File: config.mk
export PLATFORM = asap7
export DESIGN_NAME = uart_cfg
export DESIGN_NICKNAME = d
export VERILOG_FILES = /design/src/rtl/uart_cfg.sv
export SDC_FILE = /design/constraint.sdc
export NUM_CORES = 1
export LEC_CHECK = 0
export BUFFER_PORTS_ARGS = -buffer_cell BUFx4_ASAP7_75t_R
export CORE_UTILIZATION = 55
export CORNER = WC
export CTS_CLUSTER_SIZE = 28
export DETAILED_ROUTE_END_ITERATION = 8
export PLACE_DENSITY = 0.77
export SKIP_CTS_REPAIR_TIMING = 1
export SLEW_MARGIN = 5
export SYNTH_ARGS = -nofsm -noshare
export SYNTH_HDL_FRONTEND = slang
export SYNTH_SLANG_ARGS = --single-unit
File: constraint.sdc
# times in ps, capacitances in fF
create_clock -name clk -period 660 [get_ports clk]
set_clock_uncertainty 15 [all_clocks]
set_input_delay 0 -clock clk [delete_from_list [all_inputs] [get_ports clk]]
set_output_delay 0 -clock clk [all_outputs]
set_load 1 [all_outputs]
File: src/rtl/uart_cfg.sv
// uart_cfg: configurable 8N1-style UART transmitter and receiver.
// Optional parity bit enabled by defining UART_PARITY_EN.
module uart_cfg #(
  parameter int INPUT_FREQ = 5_000_000,
  parameter int BAUD_RATE  = 115200,
  parameter int DATA_BITS  = 8,
  parameter int STOP_BITS  = 1,
  parameter int PARITY_ODD = 0
) (
  input  logic       clk,
  input  logic       reset,
  output logic       txd,
  input  logic       rxd,
  input  logic [7:0] tx_data,
  input  logic       send_data,
  output logic       busy,
  output logic [7:0] rx_data,
  output logic       received_data_intr,
  output logic       frame_err,
  output logic       parity_err
);

  localparam int DIV = (INPUT_FREQ + BAUD_RATE / 2) / BAUD_RATE;
  localparam int CW  = $clog2(DIV + 1);
  localparam logic [CW-1:0] LAST  = CW'(DIV - 1);
  localparam logic [CW-1:0] MID   = CW'(DIV / 2 - 1);
  localparam logic [2:0]    DLAST = 3'(DATA_BITS - 1);
  localparam logic [2:0]    SLAST = 3'(STOP_BITS - 1);
  localparam logic [7:0]    MASK  = 8'((1 << DATA_BITS) - 1);
  localparam logic          PODD  = 1'(PARITY_ODD);
`ifdef UART_PARITY_EN
  localparam logic PAR_EN = 1'b1;
`else
  localparam logic PAR_EN = 1'b0;
`endif

  typedef enum logic [2:0] {
    S_IDLE, S_START, S_DATA, S_PARITY, S_STOP
  } state_t;

  state_t          tx_st, tx_nx;
  logic [CW-1:0]   tx_cnt, tx_cnt_nx;
  logic [2:0]      tx_idx, tx_idx_nx;
  logic [7:0]      tx_sh, tx_sh_nx;
  logic            tx_par, tx_par_nx;
  logic            tx_tick;

  assign tx_tick = (tx_cnt == LAST);

  always_ff @(posedge clk) begin
    if (reset) begin
      tx_st  <= S_IDLE;
      tx_cnt <= '0;
      tx_idx <= '0;
      tx_sh  <= '0;
      tx_par <= 1'b0;
    end else begin
      tx_st  <= tx_nx;
      tx_cnt <= tx_cnt_nx;
      tx_idx <= tx_idx_nx;
      tx_sh  <= tx_sh_nx;
      tx_par <= tx_par_nx;
    end
  end

  always_comb begin
    tx_nx     = tx_st;
    tx_cnt_nx = tx_tick ? '0 : tx_cnt + 1'b1;
    tx_idx_nx = tx_idx;
    tx_sh_nx  = tx_sh;
    tx_par_nx = tx_par;
    txd       = 1'b1;
    busy      = 1'b1;
    unique case (tx_st)
      S_IDLE: begin
        busy      = 1'b0;
        tx_cnt_nx = '0;
        if (send_data) begin
          tx_sh_nx  = tx_data & MASK;
          tx_par_nx = ^(tx_data & MASK) ^ PODD;
          tx_idx_nx = '0;
          tx_nx     = S_START;
        end
      end
      S_START: begin
        txd = 1'b0;
        if (tx_tick) tx_nx = S_DATA;
      end
      S_DATA: begin
        txd = tx_sh[tx_idx];
        if (tx_tick) begin
          if (tx_idx == DLAST) begin
            tx_idx_nx = '0;
            tx_nx     = PAR_EN ? S_PARITY : S_STOP;
          end else begin
            tx_idx_nx = tx_idx + 1'b1;
          end
        end
      end
      S_PARITY: begin
        txd = tx_par;
        if (tx_tick) tx_nx = S_STOP;
      end
      S_STOP: begin
        if (tx_tick) begin
          if (tx_idx == SLAST) begin
            tx_idx_nx = '0;
            tx_nx     = S_IDLE;
          end else begin
            tx_idx_nx = tx_idx + 1'b1;
          end
        end
      end
      default: tx_nx = S_IDLE;
    endcase
  end

  logic            rx_s1, rx_s2, rx_prev;
  state_t          rx_st, rx_nx;
  logic [CW-1:0]   rx_cnt, rx_cnt_nx;
  logic [2:0]      rx_idx, rx_idx_nx;
  logic [7:0]      rx_sh, rx_sh_nx;
  logic            rx_par, rx_par_nx;
  logic            rx_wait, rx_wait_nx;
  logic            rx_tick, do_ok, do_ferr, do_perr;

  assign rx_tick = (rx_cnt == ((rx_st == S_START) ? MID : LAST));

  always_ff @(posedge clk) begin
    if (reset) begin
      rx_s1              <= 1'b1;
      rx_s2              <= 1'b1;
      rx_prev            <= 1'b1;
      rx_st              <= S_IDLE;
      rx_cnt             <= '0;
      rx_idx             <= '0;
      rx_sh              <= '0;
      rx_par             <= 1'b0;
      rx_wait            <= 1'b0;
      rx_data            <= '0;
      received_data_intr <= 1'b0;
      frame_err          <= 1'b0;
      parity_err         <= 1'b0;
    end else begin
      rx_s1              <= rxd;
      rx_s2              <= rx_s1;
      rx_prev            <= rx_s2;
      rx_st              <= rx_nx;
      rx_cnt             <= rx_cnt_nx;
      rx_idx             <= rx_idx_nx;
      rx_sh              <= rx_sh_nx;
      rx_par             <= rx_par_nx;
      rx_wait            <= rx_wait_nx;
      if (do_ok) rx_data <= rx_sh;
      received_data_intr <= do_ok;
      frame_err          <= do_ferr;
      parity_err         <= do_perr;
    end
  end

  always_comb begin
    rx_nx      = rx_st;
    rx_cnt_nx  = rx_tick ? '0 : rx_cnt + 1'b1;
    rx_idx_nx  = rx_idx;
    rx_sh_nx   = rx_sh;
    rx_par_nx  = rx_par;
    rx_wait_nx = rx_wait;
    do_ok      = 1'b0;
    do_ferr    = 1'b0;
    do_perr    = 1'b0;
    unique case (rx_st)
      S_IDLE: begin
        rx_cnt_nx = '0;
        rx_idx_nx = '0;
        rx_sh_nx  = '0;
        if (rx_prev && !rx_s2) rx_nx = S_START;
      end
      S_START: begin
        if (rx_tick) rx_nx = rx_s2 ? S_IDLE : S_DATA;
      end
      S_DATA: begin
        if (rx_tick) begin
          rx_sh_nx[rx_idx] = rx_s2;
          if (rx_idx == DLAST) begin
            rx_idx_nx = '0;
            rx_nx     = PAR_EN ? S_PARITY : S_STOP;
          end else begin
            rx_idx_nx = rx_idx + 1'b1;
          end
        end
      end
      S_PARITY: begin
        if (rx_tick) begin
          rx_par_nx = rx_s2;
          rx_nx     = S_STOP;
        end
      end
      S_STOP: begin
        // after a framing error, hold here until the line returns high
        if (rx_wait) begin
          rx_cnt_nx = '0;
          if (rx_s2) begin
            rx_wait_nx = 1'b0;
            rx_nx      = S_IDLE;
          end
        end else if (rx_tick) begin
          if (!rx_s2) begin
            do_ferr    = 1'b1;
            rx_wait_nx = 1'b1;
          end else if (PAR_EN && (rx_par != (^rx_sh ^ PODD))) begin
            do_perr = 1'b1;
            rx_nx   = S_IDLE;
          end else begin
            do_ok = 1'b1;
            rx_nx = S_IDLE;
          end
        end
      end
      default: rx_nx = S_IDLE;
    endcase
  end

endmodule

==> run_results.csv, run 1 <==
group,metric,value,unit
layout,antennaDiodeCount,0,
routing,dr.pass1.iters,4,
setup_path,path_class,"flip-flop to output port",
setup_path,worst-path-max-fanout,16,
cts,cts_root_buf,"BUFx2",
floorplan,core-area,80.8,sq um
sta,worst_pin_slew,235,ps
setup_path,required,645,ps
pwr,powerDensity,3420,mW/mm^2
setup_path,rr_worst_depth,5,
floorplan,rows,33,
pwr,finalPower,0.000169,W
setup_path,reg2reg_slack,160,ps
cts,cts_buffer_depth,2,
routing,ant_nets,0,
pwr,p_leak,627,nW
setup_path,crit_top_cell,"OA211x2",
setup_path,crit_end,"txd",
routing,viasPerCell,6.93,
synthesis,seq_area_frac_synth,35.0,%
synthesis,ys_ff_latch,55,
placement,hpwl,500,microns
sta,setup_tns,0,ps
routing,via_count,3175,
synthesis,synth_comb_area_leader,"simple AND/OR/NAND/NOR gates",
global_routing,overflow,0,
routing,drc,0,
floorplan,die_w,11.1,microns
outcome,outcome,"completed",
routing,drt_wl_total,718,microns
global_routing,grt_pass1_vias,2747,
layout,layout_commonest_cell,"DFFHQNx1",
cts,clk_pin_slew,73,ps
pwr,vdd_ir_drop_max,1.18,mV
global_routing,grt_pass1_wl,1200,microns
layout,layout.nets,403,
setup_path,critPathCaptureType,"output port",
setup_path,cp_cell_sequence,"NAND2x1 > OA211x2 > OR3x1 > OA211x2 > OR4x1 > BUFx4",
layout,utilization,61.1,%
synthesis,netlist_area,45.8,sq um
global_routing,grt_max_degree,26,
floorplan,ios,25,
sta,hold_violations,0,
setup_path,timing.rr.start,"rx_st[2]$_SDFFE_PP0P_",
setup_path,slowest_stage,"DFFHQNx1",
synthesis,syn_nets,381,
setup_path,startpoint,"tx_idx[0]$_SDFFE_PP0P_",
run,max_cap_violations,0,
cts,h-tree-depth,2,
placement,numPortBuffers,23,
layout,drive_gt1_share,35.7,%
cts,cts_tree,"built",
global_routing,grt_use_total,7.12,%
sta,setup_ws,92.8,ps
setup_path,cp-start-kind,"flip-flop",
floorplan,die_h,11.1,microns
cts,clk_latency,87,ps
synthesis,synth-simple-area-share,26.1,%
placement,dp_worst_setup_slack,173,ps
sta,drv_slew,0,
layout,syn2layout_area_growth,7.90,%
synthesis,synth_xor_xnor_area_share,3.50,%
sta,rsz0062_at_grt,"false",
synthesis,ys_warn_count,1,
cts,clkSinkCount,55,
min_path,hp-class,"input port to flip-flop",
cts,numCtsBuffers,5,
placement,place_area,46.5,sq um
setup_path,critPathMaxStageDelay,176,ps
sta,clock.fmax,1760,MHz
sta,min_period_over_period,85.9,%
synthesis,synthArstFlopShare,0,%
layout,layout_common_cells,"DFFHQNx1, INVx1, BUFx2, OA211x2, NAND2x1",
synthesis,synthFlopType,"DFFHQNx1",
synthesis,synth_fa_ha_area_share,0,%
routing,drt_iter0_markers,105,
layout,final_area,49.4,sq um
synthesis,syn_avg_cell_area,0.124,sq um
setup_path,arrival,552,ps
synthesis,synth_cell_types,34,
synthesis,synth-compound-area-share,22.7,%
setup_path,r2r_end,"rx_data[7]$_SDFFE_PP0P_",
floorplan,initial_core_util,56.6,%
setup_path,path_buf_inv,1,
placement,gp_congestion,0.542,
synthesis,synthCells,369,
setup_path,cp_top_family,"flip-flops",
sta,setup_viol,0,
sta,period_minus_slack,567,ps
routing,post_drt_wl_per_cell,1.57,microns
setup_path,crit_cells,6,
floorplan,die_area,124,sq um
sta,slew_headroom,26.6,%
state kept, by name, indices dropped and copies added, names as in the netlist, 3 cells and up:
register,cells
rx_cnt,6
rx_data,8
rx_idx,3
rx_sh,8
rx_st,3
tx_cnt,6
tx_idx,3
tx_sh,8
tx_st,3
synth_stat cells, types with 2 or more instances:
cell type | number | area (sq um)
AND2x2 | 11 | 0.962
AND3x1 | 19 | 1.66
AND4x1 | 9 | 0.919
AND5x1 | 4 | 0.467
AO21x1 | 15 | 1.31
AO221x1 | 11 | 1.60
AOI211x1 | 2 | 0.350
AOI21x1 | 11 | 1.28
BUFx2 | 25 | 1.82
BUFx3 | 10 | 0.875
BUFx4f | 4 | 0.467
BUFx6f | 2 | 0.292
DFFHQNx1 | 55 | 16.0
INVx1 | 46 | 2.01
NAND2x1 | 26 | 2.27
NAND3x1 | 2 | 0.321
NOR2x1 | 12 | 1.05
OA211x2 | 31 | 3.62
OA21x2 | 8 | 0.816
OAI21x1 | 7 | 0.816
OR2x2 | 7 | 0.612
OR3x1 | 23 | 2.01
OR4x1 | 3 | 0.306
OR4x2 | 5 | 0.583
OR5x1 | 4 | 0.467
XNOR2x2 | 7 | 1.12
XOR2x2 | 3 | 0.481
cell families after synthesis:
group,count (synthesis)
AOI/OAI and AO/OA,88
other,1
and+or+nand+nor,127
buffers and inverters,88
xor gates and xnor gates,10
DFF,55
tightest hold or removal path, stage by stage:
cell and delay, ps:
BUFx2 23, BUFx4 37, BUFx2 27, OR2x2 33
BUFx2 28
stage by stage:
step	hold WS, ps	instances
after floorplan	1.36	369
after global placement	38.4	418
after detailed placement	38.7	418
after CTS	-70.5	426
after global routing	4.46	458
final	11.7	458
metal layers:
metal	GRT usage, %	vias to the layer above	routed length, microns
M7	0	-	0
M4	1.83	24	67
M3	13.0	179	337
M6	0	0	0
M5	2.04	0	19
M1	-	1312	-
M2	17.9	1660	293
worst min path at each step:
stage	to	from	depth (start not counted)	slack, ps
2_1_floorplan	rx_s1$_SDFF_PP1_	rxd	1	1
3_3_place_gp	rx_s1$_SDFF_PP1_	rxd	2	38
3_5_place_dp	rx_s1$_SDFF_PP1_	rxd	2	39
4_1_cts	rx_s1$_SDFF_PP1_	rxd	2	-71
5_1_grt	rx_s1$_SDFF_PP1_	rxd	5	4
6_report	rx_s1$_SDFF_PP1_	rxd	5	12
power breakdown:
| part | internal (W) | switching (W) | total (W) | leakage [nW] |
|---|---|---|---|---|
| clock | 0.00000843 | 0.0000236 | 0.0000321 | 7.78 |
| combinational | 0.0000234 | 0.0000232 | 0.0000471 | 475 |
| sequential | 0.0000837 | 0.00000603 | 0.0000899 | 144 |
final cells by class:
cell class	instances	area, sq um
Tap cell	66	1.92
Multi-Input combinational cell	225	24.0
Sequential cell	55	16.0
Clock buffer	6	0.437
Clock inverter	2	0.146
Timing Repair Buffer	57	4.83
Inverter	46	2.01
Fill cell	423	31.4
Tie cell	1	0.0437
No activity file was read; power rests on OpenSTA's default activity.
==> inputs of run 2 (changes only) <==
CELL_PAD_IN_SITES_DETAIL_PLACEMENT = 0   (was default)
CELL_PAD_IN_SITES_GLOBAL_PLACEMENT = 1   (was default)
CORE_UTILIZATION = 52   (was 55)
PLACE_DENSITY = 0.88   (was 0.77)
TNS_END_PERCENT = 20   (was default)
==> run 2 against run 1 <==
Against the previous run: register-to-register slack got worse by 8 ps; fmax up 0.68%; total power fell by 1.5%; sequential power about the same; combinational power is essentially flat; count of clock-buffer cells in the layout did not move; via count rose by 0.41%; worst hold slack better by 2.1 ps; clock power down 8.7%; first-iteration DRC count down 6.7%; core utilization decreased by 3.6 points; critical path depth did not move.
==> run_results.csv, run 2 (synthesized netlist as in run 1, its figures left out) <==
group,metric,value,unit
outcome,outcome,"completed",
setup_path,path_class,"flip-flop to output port",
routing,via_count,3188,
cts,h-tree-depth,2,
floorplan,die_area,130,sq um
sta,slew_headroom,35.4,%
layout,antennaDiodeCount,0,
cts,numCtsBuffers,5,
routing,drc,0,
global_routing,grt_pass1_vias,2773,
sta,min_period_over_period,85.4,%
routing,post_drt_wl_per_cell,1.66,microns
cts,cts_root_buf,"BUFx2",
placement,hpwl,533,microns
floorplan,die_w,11.4,microns
sta,setup_tns,0,ps
cts,clk_latency,88,ps
pwr,power.switching,0.0000515,W
cts,clkSinkCount,55,
sta,drv_slew,0,
pwr,pwr-share-clk,17.6,%
floorplan,initial_core_util,53.4,%
floorplan,die_h,11.4,microns
placement,gp_congestion,0.565,
min_path,hp-class,"input port to flip-flop",
global_routing,overflow,0,
layout,drive_gt1_share,35.4,%
layout,layout.nets,403,
layout,biggestRegsByFlops,"rx_data (8), rx_sh (8), tx_sh (8)",
setup_path,worst-path-max-fanout,16,
pwr,vdd_ir_drop_max,0.928,mV
setup_path,critPathCaptureType,"output port",
pwr,p_leak,625,nW
pwr,switching_share,30.9,%
routing,dr.pass1.iters,4,
layout,fillers,480,
sta,period_minus_slack,563,ps
cts,cts_buffer_depth,2,
sta,rsz0062_at_grt,"false",
floorplan,ios,25,
pwr,power_frac_comb,28.3,%
global_routing,grt_max_degree,23,
layout,layout_common_cells,"DFFHQNx1, INVx1, BUFx2, OA211x2, NAND2x1",
placement,numPortBuffers,23,
cts,clk_pin_slew,67,ps
pwr,seqPwrFrac,54.1,%
sta,finalHoldWorstSlack,13.8,ps
sta,setup_viol,0,
setup_path,cp-start-kind,"flip-flop",
global_routing,grt_pass1_wl,1200,microns
routing,ant_nets,0,
routing,viasPerCell,6.96,
pwr,p_int,0.000114,W
pwr,powerDensity,3380,mW/mm^2
routing,drt_wl_total,762,microns
sta,hold_violations,0,
cts,cts_tree,"built",
layout,syn2layout_area_growth,7.71,%
layout,layout_commonest_cell,"DFFHQNx1",
setup_path,required,645,ps
setup_path,arrival,548,ps
run,max_cap_violations,0,
routing,drt_iter0_markers,98,
setup_path,reg2reg_slack,152,ps
floorplan,core-area,85.8,sq um
sta,worst_pin_slew,207,ps
global_routing,grt_use_total,7.16,%
floorplan,rows,34,
sta,clock.fmax,1770,MHz
==> run 2: changes by cell type in the layout (fill, tap and decap cells not counted), sizes merged <==
| cell | change |
|---|---|
| INV | -2 |
==> run 2: layer usage <==
metal	vias up	GRT usage, %	routed length [microns]
M4	22	2.27	64
M5	0	1.85	16
M6	0	0	0
M1	1310	-	-
M2	1706	16.9	304
M7	-	0	0
M3	150	13.9	377
==> run 2: power groups by stage <==
stage	Sequential [W]	Combinational, W	Clock, W
CTS	0.0000899	0.0000436	0.0000299
floorplan	0.0000900	0.0000444	0
finish	0.0000900	0.0000472	0.0000293
global route	0.0000905	0.0000495	0.0000319
global placement	0.0000931	0.0000431	0
detailed placement	0.0000932	0.0000434	0
==> run 2: layout make-up <==
type | instances | area, sq um | area share, %
clock buffers | 6 | 0.437 | 0.887
inverters | 46 | 2.01 | 4.08
well taps | 68 | 1.98 | 4.02
repair buffers | 57 | 4.83 | 9.79
flip-flops and latches | 55 | 16.0 | 32.5
tie cells | 1 | 0.0437 | 0.0887
multi-input cells | 225 | 24.0 | 48.6
==> run 2: metrics by stage <==
| stage | utilization (%) | worst slack (ps) | total power, W | cells | cell area [sq um] |
|---|---|---|---|---|---|
| after floorplan | - | 214 | 0.000134 | 369 | 45.8 |
| after global placement | 54.3 | 177 | 0.000136 | 420 | 46.5 |
| after detailed placement | 54.3 | 170 | 0.000137 | 420 | 46.5 |
| after CTS | 54.8 | 97.6 | 0.000163 | 426 | 47.0 |
| after global routing | 57.5 | 80.0 | 0.000172 | 458 | 49.3 |
| final | 57.5 | 96.6 | 0.000166 | 458 | 49.3 |
==> run 2: worst paths after layout <==
| check | from | endpoint | cells past startpoint |
|---|---|---|---|
| max | tx_idx[0]$_SDFFE_PP0P_ | txd | 6 |
| min | rxd | rx_s1$_SDFF_PP1_ | 5 |
| max reg2reg | rx_st[2]$_SDFFE_PP0P_ | rx_data[2]$_SDFFE_PP0P_ | 5 |
| min reg2reg | rx_s1$_SDFF_PP1_ | rx_s2$_SDFF_PP1_ | 1 |
==> run 2: worst max-delay path, stage by stage, from the launching register on <==
cell and delay, ps:
DFFHQNx1 173, NAND2x1 27, OA211x2 58, OR3x1 44
OA211x2 53, OR4x1 60, BUFx4 42
==> inputs of run 3 (changes only) <==
RECOVER_POWER = 50   (was default)
==> run 3 against run 2 <==
Against the previous run: global-route usage did not move; combinational power about the same; first-iteration DRC count decreased by 9.2%; fmax is essentially flat; critical endpoint unchanged; clock power is essentially flat; worst hold slack got worse by 0.18 ps; flip-flop and latch count did not move; cell count did not move; register-to-register slack is essentially flat; largest power group unchanged; total power about the same; non-clock buffer count did not move; die area did not move.
==> run_results.csv, run 3 (synthesized netlist as in run 1, its figures left out) <==
group,metric,value,unit
outcome,outcome,"completed",
sta,worst_pin_slew,207,ps
cts,clk_pin_slew,67,ps
routing,drt_wl_total,763,microns
floorplan,die_w,11.4,microns
placement,gp_congestion,0.565,
setup_path,rr_worst_depth,5,
setup_path,path_class,"flip-flop to output port",
routing,highest-signal-layer,"M5",
sta,clock.fmax,1770,MHz
layout,final_area,49.2,sq um
global_routing,grt_pass1_wl,1200,microns
global_routing,grt_pass1_vias,2773,
min_path,hp-class,"input port to flip-flop",
pwr,powerDensity,3380,mW/mm^2
layout,antennaDiodeCount,0,
sta,hold_violations,0,
run,max_cap_violations,0,
routing,dr.pass1.iters,4,
setup_path,arrival,549,ps
cts,cts_tree,"built",
cts,h-tree-depth,2,
floorplan,initial_core_util,53.4,%
routing,dr_wl_m3,373,microns
routing,drc,0,
sta,rsz0062_at_grt,"false",
pwr,p_leak,623,nW
setup_path,cp-start-kind,"flip-flop",
cts,clkSinkCount,55,
layout,layout_common_cells,"DFFHQNx1, INVx1, BUFx2, OA211x2, NAND2x1",
min_path,hold_depth,5,
setup_path,required,645,ps
floorplan,ios,25,
placement,numPortBuffers,23,
routing,viasPerCell,7.01,
global_routing,overflow,0,
setup_path,critPathCaptureType,"output port",
layout,layout.nets,403,
sta,drv_slew,0,
cts,numCtsBuffers,5,
layout,layout_commonest_cell,"DFFHQNx1",
setup_path,worst-path-max-fanout,16,
routing,drt_iter0_markers,89,
sta,setup_viol,0,
cts,cts_buffer_depth,2,
sta,period_minus_slack,564,ps
floorplan,die_area,130,sq um
layout,utilization,57.4,%
routing,dr_wl_m4,65,microns
routing,ant_nets,0,
sta,slew_headroom,35.4,%
global_routing,grt_use_total,7.16,%
sta,setup_tns,0,ps
floorplan,core-area,85.8,sq um
routing,drt-m2-wl,306,microns
cts,cts_root_buf,"BUFx2",
floorplan,rows,34,
sta,min_period_over_period,85.4,%
placement,hpwl,533,microns
pwr,vdd_ir_drop_max,0.928,mV
layout,drive_gt1_share,35.4,%
layout,biggestRegsByFlops,"rx_data (8), rx_sh (8), tx_sh (8)",
routing,via_count,3209,
pwr,finalPower,0.000166,W
layout,syn2layout_area_growth,7.52,%
floorplan,die_h,11.4,microns
placement,place_area,46.5,sq um
global_routing,grt_max_degree,23,
cts,clk_latency,86,ps
routing,post_drt_wl_per_cell,1.67,microns
[run 3: per-stage QoR]
step,hold slack [ps],instances,worst slack [ps]
after global routing,7.17,458,80.0
after floorplan,1.36,369,214
after CTS,-69.9,426,97.6
after detailed placement,38.7,420,170
after global placement,38.7,420,177
final,13.6,458,96.4
[run 3: final timing paths]
path         slack [ps]              startpoint                       to
max                  96  tx_idx[0]$_SDFFE_PP0P_                      txd
min                  14                     rxd         rx_s1$_SDFF_PP1_
max reg2reg         152   rx_st[2]$_SDFFE_PP0P_  rx_data[2]$_SDFFE_PP0P_
min reg2reg          51        rx_s1$_SDFF_PP1_         rx_s2$_SDFF_PP1_
[run 3: final cells by class]
type                    count  area, sq um
fillers                   480         36.5
clock buffers               6        0.437
well taps                  68         1.98
repair buffers             57         4.80
multi-input cells         225         23.9
flip-flops and latches     55         16.0
inverters                  46         2.01
tie cells                   1       0.0437
[run 3: critical path, cell delays in order (launching register included)]
cell and delay (ps):
DFFHQNx1 173, NAND2x1 27, OA211x2 58, OR3x1 44, OA211x2 53, OR4x1 60, BUFx4 42
[run 3: per-layer routing]
metal	vias to the layer above	track usage, %
M1	1310	-
M2	1720	16.9
M3	155	13.9
M4	24	2.27
M5	0	1.85
M6	0	0
M7	-	0
[run 3: where the power goes]
group / switching [W] / leakage [nW] / total [W] / internal (W)
logic: 0.0000232 / 473 / 0.0000471 / 0.0000234
registers: 0.00000621 / 144 / 0.0000900 / 0.0000836
clock network: 0.0000219 / 5.66 / 0.0000292 / 0.00000728
total: 0.0000514 / 623 / 0.000166 / 0.000114
